`config.mk`:
```
export PLATFORM = asap7
export DESIGN_NAME = ama_riscv_mem_arbiter
export DESIGN_NICKNAME = d
export VERILOG_FILES = /design/src/rtl/ama_riscv_mem_arbiter.sv
export SDC_FILE = /design/constraint.sdc
export NUM_CORES = 1
export LEC_CHECK = 0
export BUFFER_PORTS_ARGS = -buffer_cell BUFx4_ASAP7_75t_R
export CELL_PAD_IN_SITES_DETAIL_PLACEMENT = 2
export CELL_PAD_IN_SITES_GLOBAL_PLACEMENT = 2
export CORE_MARGIN = 1
export CORE_UTILIZATION = 14
export CORNER = TC
export CTS_CLUSTER_DIAMETER = 15
export DETAILED_ROUTE_END_ITERATION = 10
export GPL_TIMING_DRIVEN = 0
export HOLD_SLACK_MARGIN = 3.0
export PLACE_DENSITY_LB_ADDON = 0.12
export SKIP_LAST_GASP = 1
export SLEW_MARGIN = 30
export SYNTH_ARGS = -nofsm -noshare
export SYNTH_HDL_FRONTEND = slang
export SYNTH_SLANG_ARGS = --single-unit
```
`constraint.sdc`:
```
# times in ps, capacitances in fF
create_clock -name clk -period 340 [get_ports clk]
set_clock_uncertainty 20 [all_clocks]
set_input_delay 68 -clock clk [delete_from_list [all_inputs] [get_ports clk]]
set_output_delay 68 -clock clk [all_outputs]
set_load 2 [all_outputs]
```
`src/rtl/ama_riscv_mem_arbiter.sv`:
```
// ama_riscv_mem_arbiter
//
// Shares one memory port between the core's instruction-fetch channel (id 0)
// and data channel (id 1). Requests pass through combinationally under
// round-robin arbitration. A grant lock keeps a stalled request on the port
// until it is accepted. Read responses from the in-order memory are steered
// back to their issuer by a FIFO of outstanding read ids.
//
// Ports
//   clk, rst                   clock, synchronous active-high reset
//   imem_req_valid/ready/addr  fetch request (always a read)
//   imem_rsp_valid/ready/data  fetch response
//   dmem_req_valid/ready/addr/wdata/we  data request (we==0 is a load)
//   dmem_rsp_valid/ready/data  load response
//   mem_req_valid/ready/addr/wdata/we   muxed request to memory
//   mem_rsp_valid/ready/data   read data from memory
//   err_unexp_rsp              sticky: response seen with no outstanding read
module ama_riscv_mem_arbiter #(
  parameter int unsigned AW      = 32,
  parameter int unsigned DW      = 32,
  parameter int unsigned MAX_OUT = 4
) (
  input  logic          clk,
  input  logic          rst,
  input  logic          imem_req_valid,
  output logic          imem_req_ready,
  input  logic [AW-1:0] imem_req_addr,
  output logic          imem_rsp_valid,
  input  logic          imem_rsp_ready,
  output logic [DW-1:0] imem_rsp_data,
  input  logic          dmem_req_valid,
  output logic          dmem_req_ready,
  input  logic [AW-1:0] dmem_req_addr,
  input  logic [DW-1:0] dmem_req_wdata,
  input  logic [3:0]    dmem_req_we,
  output logic          dmem_rsp_valid,
  input  logic          dmem_rsp_ready,
  output logic [DW-1:0] dmem_rsp_data,
  output logic          mem_req_valid,
  input  logic          mem_req_ready,
  output logic [AW-1:0] mem_req_addr,
  output logic [DW-1:0] mem_req_wdata,
  output logic [3:0]    mem_req_we,
  input  logic          mem_rsp_valid,
  output logic          mem_rsp_ready,
  input  logic [DW-1:0] mem_rsp_data,
  output logic          err_unexp_rsp
);

  localparam int unsigned PW = $clog2(MAX_OUT);
  localparam int unsigned CW = PW + 1;
  localparam logic [CW-1:0] FULL_CNT = CW'(MAX_OUT);

  typedef enum logic { ID_IMEM = 1'b0, ID_DMEM = 1'b1 } req_id_t;
  typedef enum logic { ARB_FREE = 1'b0, ARB_LOCKED = 1'b1 } arb_state_t;

  arb_state_t state_q, state_d;
  req_id_t    lock_id_q, lock_id_d;
  req_id_t    last_grant_q, last_grant_d;
  req_id_t    grant, head;

  logic [MAX_OUT-1:0] id_fifo_q;
  logic [PW-1:0]      wr_ptr_q, rd_ptr_q;
  logic [CW-1:0]      count_q;
  logic               err_q;

  logic g_valid, g_read;
  logic fifo_empty, fifo_full, block_read;
  logic req_hs, push, pop;

  assign fifo_empty = (count_q == '0);
  assign fifo_full  = (count_q == FULL_CNT);
  assign head       = req_id_t'(id_fifo_q[rd_ptr_q]);

  // Response routing by the id at the FIFO head; data is broadcast.
  assign imem_rsp_valid = mem_rsp_valid && !fifo_empty && (head == ID_IMEM);
  assign dmem_rsp_valid = mem_rsp_valid && !fifo_empty && (head == ID_DMEM);
  assign imem_rsp_data  = mem_rsp_data;
  assign dmem_rsp_data  = mem_rsp_data;
  assign mem_rsp_ready  = !fifo_empty &&
                          ((head == ID_DMEM) ? dmem_rsp_ready : imem_rsp_ready);
  assign pop            = mem_rsp_valid && mem_rsp_ready;
  assign err_unexp_rsp  = err_q;

  always_comb begin
    if (last_grant_q == ID_IMEM) grant = ID_DMEM;
    else                         grant = ID_IMEM;
    if (state_q == ARB_LOCKED)                   grant = lock_id_q;
    else if (imem_req_valid && !dmem_req_valid)  grant = ID_IMEM;
    else if (dmem_req_valid && !imem_req_valid)  grant = ID_DMEM;
  end

  assign g_valid = (grant == ID_DMEM) ? dmem_req_valid : imem_req_valid;
  assign g_read  = (grant == ID_IMEM) || (dmem_req_we == 4'b0000);

  // A full FIFO only blocks a read when no slot is freed in the same cycle,
  // so a response pop and a new read push can overlap at full occupancy.
  assign block_read = g_read && fifo_full && !pop;

  assign mem_req_valid = g_valid && !block_read;
  assign mem_req_addr  = (grant == ID_DMEM) ? dmem_req_addr : imem_req_addr;
  assign mem_req_wdata = (grant == ID_DMEM) ? dmem_req_wdata : '0;
  assign mem_req_we    = (grant == ID_DMEM) ? dmem_req_we : '0;

  assign req_hs = mem_req_valid && mem_req_ready;
  assign push   = req_hs && g_read;

  // Ready is qualified by the granted valid so an idle port shows no ready.
  assign imem_req_ready = (grant == ID_IMEM) && req_hs;
  assign dmem_req_ready = (grant == ID_DMEM) && req_hs;

  always_comb begin
    state_d      = state_q;
    lock_id_d    = lock_id_q;
    last_grant_d = last_grant_q;
    if (req_hs) begin
      state_d      = ARB_FREE;
      last_grant_d = grant;
    end else if (mem_req_valid) begin
      state_d   = ARB_LOCKED;
      lock_id_d = grant;
    end
  end

  always_ff @(posedge clk) begin
    if (rst) begin
      state_q      <= ARB_FREE;
      lock_id_q    <= ID_IMEM;
      last_grant_q <= ID_DMEM;
      wr_ptr_q     <= '0;
      rd_ptr_q     <= '0;
      count_q      <= '0;
      err_q        <= 1'b0;
    end else begin
      state_q      <= state_d;
      lock_id_q    <= lock_id_d;
      last_grant_q <= last_grant_d;
      if (push) begin
        id_fifo_q[wr_ptr_q] <= grant;
        wr_ptr_q            <= wr_ptr_q + 1'b1;
      end
      if (pop) rd_ptr_q <= rd_ptr_q + 1'b1;
      case ({push, pop})
        2'b10:   count_q <= count_q + 1'b1;
        2'b01:   count_q <= count_q - 1'b1;
        default: count_q <= count_q;
      endcase
      if (mem_rsp_valid && fifo_empty) err_q <= 1'b1;
    end
  end

endmodule

```
==> results.json, run 1 <==
{
  "status": "complete, but fails checks",
  "failed_checks": "negative setup slack",
  "synth-main-ff-cell": "DFFHQNx1",
  "wire_per_inst_um": 2.12,
  "grt_setup_unrepaired": "true",
  "holdPathStages": 2,
  "p_int_mw": 0.427,
  "critPathKind": "flop to output port",
  "htreeDepth": 1,
  "clkLatencyLatePin_ps": 51,
  "worstMarginPinSlew_ps": 63.7,
  "hpwl_um": 1210,
  "start_util_pct": 14.2,
  "avgSynthCellArea_um2": 0.0979,
  "swShare_pct": 33.4,
  "p_comb_share_pct": 79.9,
  "finalHoldViolations": 0,
  "async_flop_share_pct": 0,
  "ir_drop_mv": 2.05,
  "wl_um": 1460,
  "firstDrtPassIters": 2,
  "power_density_nw_per_um2": 9020,
  "ios": 279,
  "slew_headroom_pct": 80.1,
  "hp-class": "primary input to flop",
  "rrSetupSlack_ps": -19,
  "grt_pass1_vias": 4010,
  "cp.arrival_ps": 314,
  "rr_worst_depth": 11,
  "grt_max_degree": 11,
  "drc_errors": 0,
  "fmax_mhz": 2490,
  "hold_slack_ps": 19.7,
  "die_w_um": 16.2,
  "io_buffers": 245,
  "post-route-min-period_ps": 402,
  "grt_pass1_wl_um": 2160,
  "finalInstanceArea_um2": 71.1,
  "p_leak_nw": 82.9,
  "syn_nets": 430,
  "hp-start": "rst",
  "ys_seq_elements": 15,
  "critPathLaunchType": "flop",
  "yosys-top-cells-count": "76 x AND2x2, 76 x BUFx2, 35 x AO21x1, 16 x INVx1, 15 x DFFHQNx1",
  "wl_m3_um": 584,
  "crit_path_max_fanout": 5,
  "antenna_cells": 0,
  "synth_warnings": 1,
  "ys_seq_area_share_pct": 15.4,
  "min_to": "state_q",
  "root_buffer": "BUFx4",
  "clock-sinks": 15,
  "timing.rr.start": "rd_ptr_q[1]",
  "fin_util_pct": 35.6,
  "dpl_cell_area_um2": 56.4,
  "grt-ovfl-total": 0,
  "setup_slack_ps": -62.1,
  "vias_per_cell": 5.28,
  "antenna_left": 0,
  "dieArea_um2": 264,
  "synth_cells": 290,
  "cts_tree": "done",
  "grtUsageTotal_pct": 6.43,
  "first_iter_violations": 46,
  "wl_m2_um": 473,
  "cts-buffers-inserted": 3,
  "switchingPower_mw": 0.214,
  "r2r_end": "id_fifo_q[2]",
  "setup_viol": 80,
  "cts.clk_slew.worst_paths_ps": 20,
  "clock_path_buffers": 2,
  "core_area_um2": 199,
  "yosysTopAreaCell": "AND2x2",
  "synth_area_leaders": "AND2x2 23%, BUFx2 20%, DFFHQNx1 15%",
  "synth.distinct_cells": 29,
  "slew_viol_final": 0,
  "startpoint": "rd_ptr_q[1]",
  "drive_gt1_share_pct": 81.1,
  "clockPowerShare_pct": 7.4,
  "gp_congestion": 0.543,
  "finalCritPeriodShare_pct": 118,
  "nNetsFinal": 724,
  "p_seq_share_pct": 12.7,
  "vias": 3628,
  "die_h_um": 16.2,
  "area_delta_synth_final_pct": 150,
  "total_power_mw": 0.641,
  "synth_top_area_share_pct": 23.4,
  "end_kind": "output port",
  "m4_wirelength_um": 226,
  "cp.required_ps": 252,
  "syn_area_um2": 28.4,
  "cap_violations": 0,
  "row_count": 52
}
-- per-layer routing --
layer  share of wire, %  global-route usage [%]  vias to the layer above
M1                    -                       -                     1464
M2                   33                    11.6                     1711
M3                   40                    12.0                      323
M4                   16                    4.51                      130
M5                   12                    3.65                        0
M6                    0                       0                        0
M7                    0                       0                        -
-- worst max-delay path: stages (launching register included) --
cell	delay [ps]
DFFHQNx1	55
BUFx6f	21
NAND2x1	7
OA211x2	40
OR3x2	40
AOI21x1	17
OA211x2	38
AND2x2	24
BUFx6f	17
-- cell usage in the layout (no fill, tap or decap), types with 9 or more instances in the layout --
cell,n
AND2x4,66
BUFx3,24
BUFx6f,54
AND2x2,10
AND3x1,9
BUFx4,174
INVx1,15
DFFHQNx1,15
AO21x1,33
BUFx12f,17
BUFx4f,37
BUFx2,65
-- state kept, by name, indices dropped and copies added, names as in the netlist --
register / count
id_fifo_q: 4
count_q: 3
rd_ptr_q: 2
wr_ptr_q: 2
err_unexp_rsp: 1
last_grant_q: 1
lock_id_q: 1
state_q: 1
-- repair_timing --
| action | CTS | global route |
|---|---|---|
| gates resized for setup | 227 | 55 |
| setup buffers | 26 | 14 |
| endpoints found under the setup margin | 76 | 83 |
| pin swaps | 19 | 18 |
| cloned | 11 | 1 |
| hold buffers | 0 | 0 |
-- cells by family (layout without fill, tap and decap cells) --
family | after synthesis | in the layout | synth area share (%)
compound gates | 61 | 61 | 22.5
fa+ha+maj | 1 | 1 | 0.462
buf+inv | 95 | 388 | 23.3
xor+xnor | 4 | 4 | 2.26
simple gates | 114 | 114 | 36.0
flops | 15 | 15 | 15.4
-- how the worst max path moves through the flow --
stage | to
after floorplan | dmem_req_ready
after global placement | dmem_req_ready
after detailed placement | dmem_req_ready
after CTS | imem_req_ready
after global routing | imem_req_ready
final | imem_req_ready
-- layout make-up --
class	instances	area, um2
flip-flops and latches	15	4.37
inverters	16	0.714
repair buffers	291	33.5
multi-input cells	180	21.5
clock buffers	4	0.510
plain buffers	77	7.42
well taps	104	3.03
fillers	1182	128
-- per-stage QoR --
step	setup TNS (ps)	worst slack [ps]	instances
floorplan	-1.56	-1.45	290
global placement	-1752	-41.3	639
detailed placement	-1780	-41.9	639
CTS	-2668	-66.5	680
global route	-2943	-73.9	687
finish	-2132	-62.1	687
-- power groups by stage --
| stage | combinational, mW | clock (mW) | sequential (mW) |
|---|---|---|---|
| 2_1_floorplan | 0.197 | 0 | 0.0838 |
| 3_3_place_gp | 0.344 | 0 | 0.0856 |
| 3_5_place_dp | 0.345 | 0 | 0.0857 |
| 4_1_cts | 0.496 | 0.0478 | 0.0814 |
| 5_1_grt | 0.533 | 0.0496 | 0.0823 |
| 6_report | 0.512 | 0.0472 | 0.0814 |
Power figures use the tool's default switching activity.
==> run 2: changes to the inputs <==
Settings changed: CTS_BUF_LIST from default to BUFx8_ASAP7_75t_R.
==> run 2 against run 1 <==
The flow still finishes with violations (negative setup slack); utilization rose by 0.34 points; flip-flop and latch count did not move; clock power rose by 6.4%; worst hold slack improved by 8.9 ps; sequential power rose by 1%.
==> results.json, run 2 (same netlist as run 1, synthesis figures left out) <==
{
  "dpl_cell_area_um2": 56.4,
  "firstDrtPassIters": 2,
  "setup_viol": 80,
  "largest_reg_flops": 4,
  "slew_viol_final": 0,
  "finalInstanceArea_um2": 71.7,
  "top_register": "id_fifo_q",
  "row_count": 52,
  "critPathKind": "flop to output port",
  "cp.required_ps": 252,
  "crit_path_cell_trace": "BUFx6f > NAND2x1 > OA211x2 > OR3x2 > AOI21x1 > OA211x2 > AND2x2 > BUFx6f",
  "die_h_um": 16.2,
  "die_w_um": 16.2,
  "grt_pass1_wl_um": 2170,
  "r2r_end": "id_fifo_q[2]",
  "crit_buf_inv": 2,
  "clkLatencyLatePin_ps": 44,
  "grt_pass1_vias": 4038,
  "max_stage_delay_ps": 53,
  "critPathTopFamily": "compound AO/OA/AOI/OAI gates",
  "io_buffers": 245,
  "cts_tree": "done",
  "hold_buffers": 0,
  "power_density_nw_per_um2": 9130,
  "hold_slack_ps": 28.7,
  "ir_drop_mv": 2.14,
  "rrSetupSlack_ps": -30,
  "vias": 3649,
  "root_buffer": "BUFx8",
  "first_iter_violations": 44,
  "finalHoldViolations": 0,
  "switchingPower_mw": 0.217,
  "wl_m2_um": 474,
  "setup_slack_ps": -50.4,
  "place_ws_ps": -41.9,
  "swShare_pct": 33.2,
  "cp.arrival_ps": 302,
  "hpwl_um": 1210,
  "p_seq_share_pct": 12.6,
  "cts.clk_slew.worst_paths_ps": 14,
  "fin_util_pct": 36.0,
  "cts-buffers-inserted": 3,
  "htreeDepth": 1,
  "failed_checks": "negative setup slack",
  "final_common_cell": "BUFx4",
  "clock-sinks": 15,
  "core_area_um2": 199,
  "wire_per_inst_um": 2.12,
  "p_int_mw": 0.438,
  "ios": 279,
  "fin_tns_setup_ps": -1552,
  "rr_worst_depth": 12,
  "antenna_cells": 0,
  "clockPowerShare_pct": 7.7,
  "end_kind": "output port",
  "wl_um": 1470,
  "cp.depth": 8,
  "slew_headroom_pct": 79.9,
  "wl_m3_um": 593,
  "grt_max_degree": 11,
  "grt_setup_unrepaired": "true",
  "grt-ovfl-total": 0,
  "hp-class": "primary input to flop",
  "reg_top3": "id_fifo_q (4), count_q (3)",
  "dieArea_um2": 264,
  "drc_errors": 0,
  "p_leak_nw": 84.2,
  "critPathLaunchType": "flop",
  "crit_end": "imem_req_ready",
  "gp_congestion": 0.543,
  "fmax_mhz": 2560,
  "post-route-min-period_ps": 390,
  "clock_path_buffers": 2,
  "final_cell_mix": "172 x BUFx4, 66 x AND2x4, 65 x BUFx2",
  "m4_wirelength_um": 226,
  "cap_violations": 0,
  "timing.rr.start": "rd_ptr_q[1]",
  "area_delta_synth_final_pct": 153,
  "p_comb_share_pct": 79.8,
  "nNetsFinal": 729,
  "worstMarginPinSlew_ps": 64.4,
  "start_util_pct": 14.2,
  "grtUsageTotal_pct": 6.48,
  "crit_path_max_fanout": 5,
  "status": "complete, but fails checks",
  "drive_gt1_share_pct": 81.5,
  "finalCritPeriodShare_pct": 115,
  "startpoint": "rd_ptr_q[1]",
  "num-fill-cells": 1187,
  "slowest_stage": "DFFHQNx1",
  "antenna_left": 0,
  "vias_per_cell": 5.27
}
-- run 2: cell types whose count changed in the layout (fill, tap and decap cells not counted) --
cell	previous run	this run
BUFx4	174	172
BUFx8	0	3
BUFx10	1	0
INVx2	1	2
BUFx6f	54	56
BUFx4f	37	36
BUFx3	24	27
NAND2x1	6	5
NAND2x2	1	2
-- run 2: how the worst min path moves through the flow --
| stage | from | end | slack [ps] | cells after the start |
|---|---|---|---|---|
| 2_1_floorplan | id_fifo_q[1] | id_fifo_q[1] | 34 | 1 |
| 3_3_place_gp | id_fifo_q[1] | id_fifo_q[1] | 39 | 1 |
| 3_5_place_dp | id_fifo_q[1] | id_fifo_q[1] | 39 | 1 |
| 4_1_cts | rst | count_q[1] | 29 | 2 |
| 5_1_grt | rst | state_q | 30 | 2 |
| 6_report | rst | state_q | 29 | 2 |
-- run 2: what timing repair did --
action                     4_1_cts  5_1_grt
setup buffers                   28       18
gates cloned                    11        1
resized for setup              229       57
setup endpoints to repair       76       84
pin swaps                       21       19
-- run 2: metrics by stage --
stage               power (mW)  std cells
CTS                      0.633        682
global route             0.679        692
global placement         0.429        639
finish                   0.655        692
detailed placement       0.431        639
floorplan                0.281        290
-- run 2: final cells by class --
type                            instances  area (um2)  share of cell area (%)
Multi-Input combinational cell        180        21.6                    30.1
Timing Repair Buffer                  296        34.1                    47.5
Inverter                               16       0.714                   0.996
Buffer                                 77        7.42                    10.3
Sequential cell                        15        4.37                    6.10
Clock inverter                          1      0.0583                  0.0813
Tap cell                              104        3.03                    4.23
Clock buffer                            3       0.525                   0.732
-- run 2: worst register-to-register path: stages (launching register included) --
cell and delay [ps]:
DFFHQNx1 53, BUFx6f 21, NAND2x1 8, OA211x2 40, OR3x2 40, AOI21x1 17
BUFx3 22, BUFx3 17, BUFx6f 15, OA211x2 34, BUFx6f 24, AND4x1 29
AO21x2 17
-- run 2: layer usage --
layer	share of wire [%]	track usage, %	up-vias
M7	0	0	-
M6	0	0	0
M5	12	3.60	0
M4	15	4.51	130
M3	40	12.3	318
M2	32	11.6	1727
M1	-	-	1474
-- run 2: power groups by stage --
stage | clock network (mW) | registers, mW | logic [mW]
global placement | 0 | 0.0856 | 0.344
CTS | 0.0511 | 0.0831 | 0.498
detailed placement | 0 | 0.0857 | 0.345
floorplan | 0 | 0.0838 | 0.197
global route | 0.0528 | 0.0831 | 0.544
finish | 0.0502 | 0.0823 | 0.523
==> run 3: changes to the inputs <==
Settings changed: REMOVE_ABC_BUFFERS from default to 1.
==> run 3 against run 2 <==
The run still ends with negative setup slack unresolved; sequential share of layout area grew 1.5 points; largest power group unchanged; setup slack lost 0.31 ps; utilization shrank 6.9 points; sequential power grew 1%.
==> results.json, run 3 (same netlist as run 1, synthesis figures left out) <==
{
  "wl_m2_um": 404,
  "die_h_um": 16.2,
  "m4_wirelength_um": 249,
  "antenna_left": 0,
  "area_delta_synth_final_pct": 105,
  "start_util_pct": 14.2,
  "cts-buffers-inserted": 3,
  "cp.required_ps": 252,
  "fin_tns_setup_ps": -2230,
  "top_register": "id_fifo_q",
  "root_buffer": "BUFx8",
  "ir_drop_mv": 1.94,
  "reg_top3": "id_fifo_q (4), count_q (3)",
  "r2r_end": "wr_ptr_q[0]",
  "finalCritPeriodShare_pct": 115,
  "htreeDepth": 1,
  "grt-ovfl-total": 0,
  "cts.clk_slew.worst_paths_ps": 14,
  "firstDrtPassIters": 3,
  "hp-class": "primary input to flop",
  "die_w_um": 16.2,
  "layoutNonFillerInstCount": 562,
  "wl_um": 1570,
  "row_count": 52,
  "vias": 3250,
  "top_usage_layer": "M3",
  "grt_pass1_wl_um": 2020,
  "finalInstanceArea_um2": 58.1,
  "end_kind": "output port",
  "post-route-min-period_ps": 391,
  "gp_congestion": 0.548,
  "final_common_cell": "BUFx4",
  "setup_viol": 76,
  "grt_setup_unrepaired": "true",
  "hp-start": "rst",
  "clkLatencyLatePin_ps": 44,
  "cap_violations": 0,
  "grt_max_degree": 35,
  "critPathLaunchType": "flop",
  "drive_gt1_share_pct": 76.0,
  "rrSetupSlack_ps": -22,
  "grt_pass1_vias": 3390,
  "critPathKind": "flop to output port",
  "timing.rr.start": "rd_ptr_q[1]",
  "rr_worst_depth": 9,
  "placed_cells": 502,
  "failed_checks": "negative setup slack",
  "cp.arrival_ps": 303,
  "grtUsageTotal_pct": 6.46,
  "power_density_nw_per_um2": 10000,
  "fmax_mhz": 2560,
  "slew_headroom_pct": 81.1,
  "hold_buffers": 0,
  "nNetsFinal": 599,
  "setup_slack_ps": -50.7,
  "slew_viol_final": 0,
  "fin_util_pct": 29.1,
  "first_iter_violations": 33,
  "min_to": "count_q[1]",
  "cts_tree": "done",
  "finalHoldViolations": 0,
  "use_m3_pct": 9.49,
  "vias_per_cell": 5.78,
  "crit_path_max_fanout": 6,
  "num-fill-cells": 1132,
  "core_area_um2": 199,
  "clock_path_buffers": 2,
  "io_buffers": 182,
  "largest_reg_flops": 4,
  "final_cell_mix": "124 x BUFx4, 55 x AND2x4, 44 x BUFx6f",
  "dieArea_um2": 264,
  "wire_per_inst_um": 2.79,
  "wl_m3_um": 542,
  "status": "complete, but fails checks",
  "drc_errors": 0,
  "m2_usage_pct": 8.83,
  "clock-sinks": 15,
  "hpwl_um": 1240,
  "holdPathStages": 2,
  "grtUsagem4_pct": 6.23,
  "ios": 279,
  "dpl_cell_area_um2": 44.8,
  "antenna_cells": 0,
  "p_leak_nw": 67.3,
  "worstMarginPinSlew_ps": 60.6
}
[run 3: power by group]
group          switching, mW  leakage (nW)  internal (mW)
sequential            0.0109          3.46         0.0722
clock                 0.0186         0.742         0.0305
combinational          0.166          63.1          0.284
[run 3: through the flow]
stage	setup WS [ps]	hold slack, ps	total power [mW]
3_3_place_gp	-264	38.0	0.390
3_5_place_dp	-111	38.4	0.393
6_report	-50.7	28.0	0.582
5_1_grt	-61.0	28.1	0.605
4_1_cts	-58.7	27.5	0.514
2_1_floorplan	-135	33.7	0.256
[run 3: layer usage]
metal  up-vias  part of all wire, %
M5          57                   19
M1        1222                    -
M2        1476                   26
M7           -                    0
M3         247                   35
M4         244                   16
M6           4                  4.3
[run 3: worst max-delay path by stage]
stage / slack, ps / startpoint / endpoint
floorplan: -135 / state_q / dmem_req_ready
global placement: -264 / dmem_req_valid / dmem_req_ready
detailed placement: -111 / dmem_req_valid / mem_req_addr[3]
CTS: -59 / rd_ptr_q[1] / dmem_req_ready
global route: -61 / last_grant_q / dmem_req_ready
finish: -51 / state_q / dmem_req_ready
[run 3: worst max-delay path: stages, from the launching register on]
cell and delay (ps):
DFFHQNx2 68, BUFx6f 27, OR3x1 28, OA31x2 28, OA21x2 21, OA211x2 45
AND2x4 24, BUFx6f 17
[run 3: repair_timing]
| item | CTS | global route |
|---|---|---|
| gates cloned | 0 | 6 |
| setup buffers | 26 | 26 |
| resized for setup | 77 | 108 |
| endpoints found under the setup margin | 80 | 84 |
| pin swaps | 13 | 32 |
[run 3: area by class of cell]
cell class                 instances  area [um2]  share of cell area [%]
clock inverter                     1      0.0437                  0.0753
inverter                          16       0.714                    1.23
sequential                        15        4.40                    7.58
clock buffer                       3       0.525                   0.904
tap                              104        3.03                    5.22
timing repair buffer             239        28.2                    48.6
multi-input combinational        184        21.2                    36.4
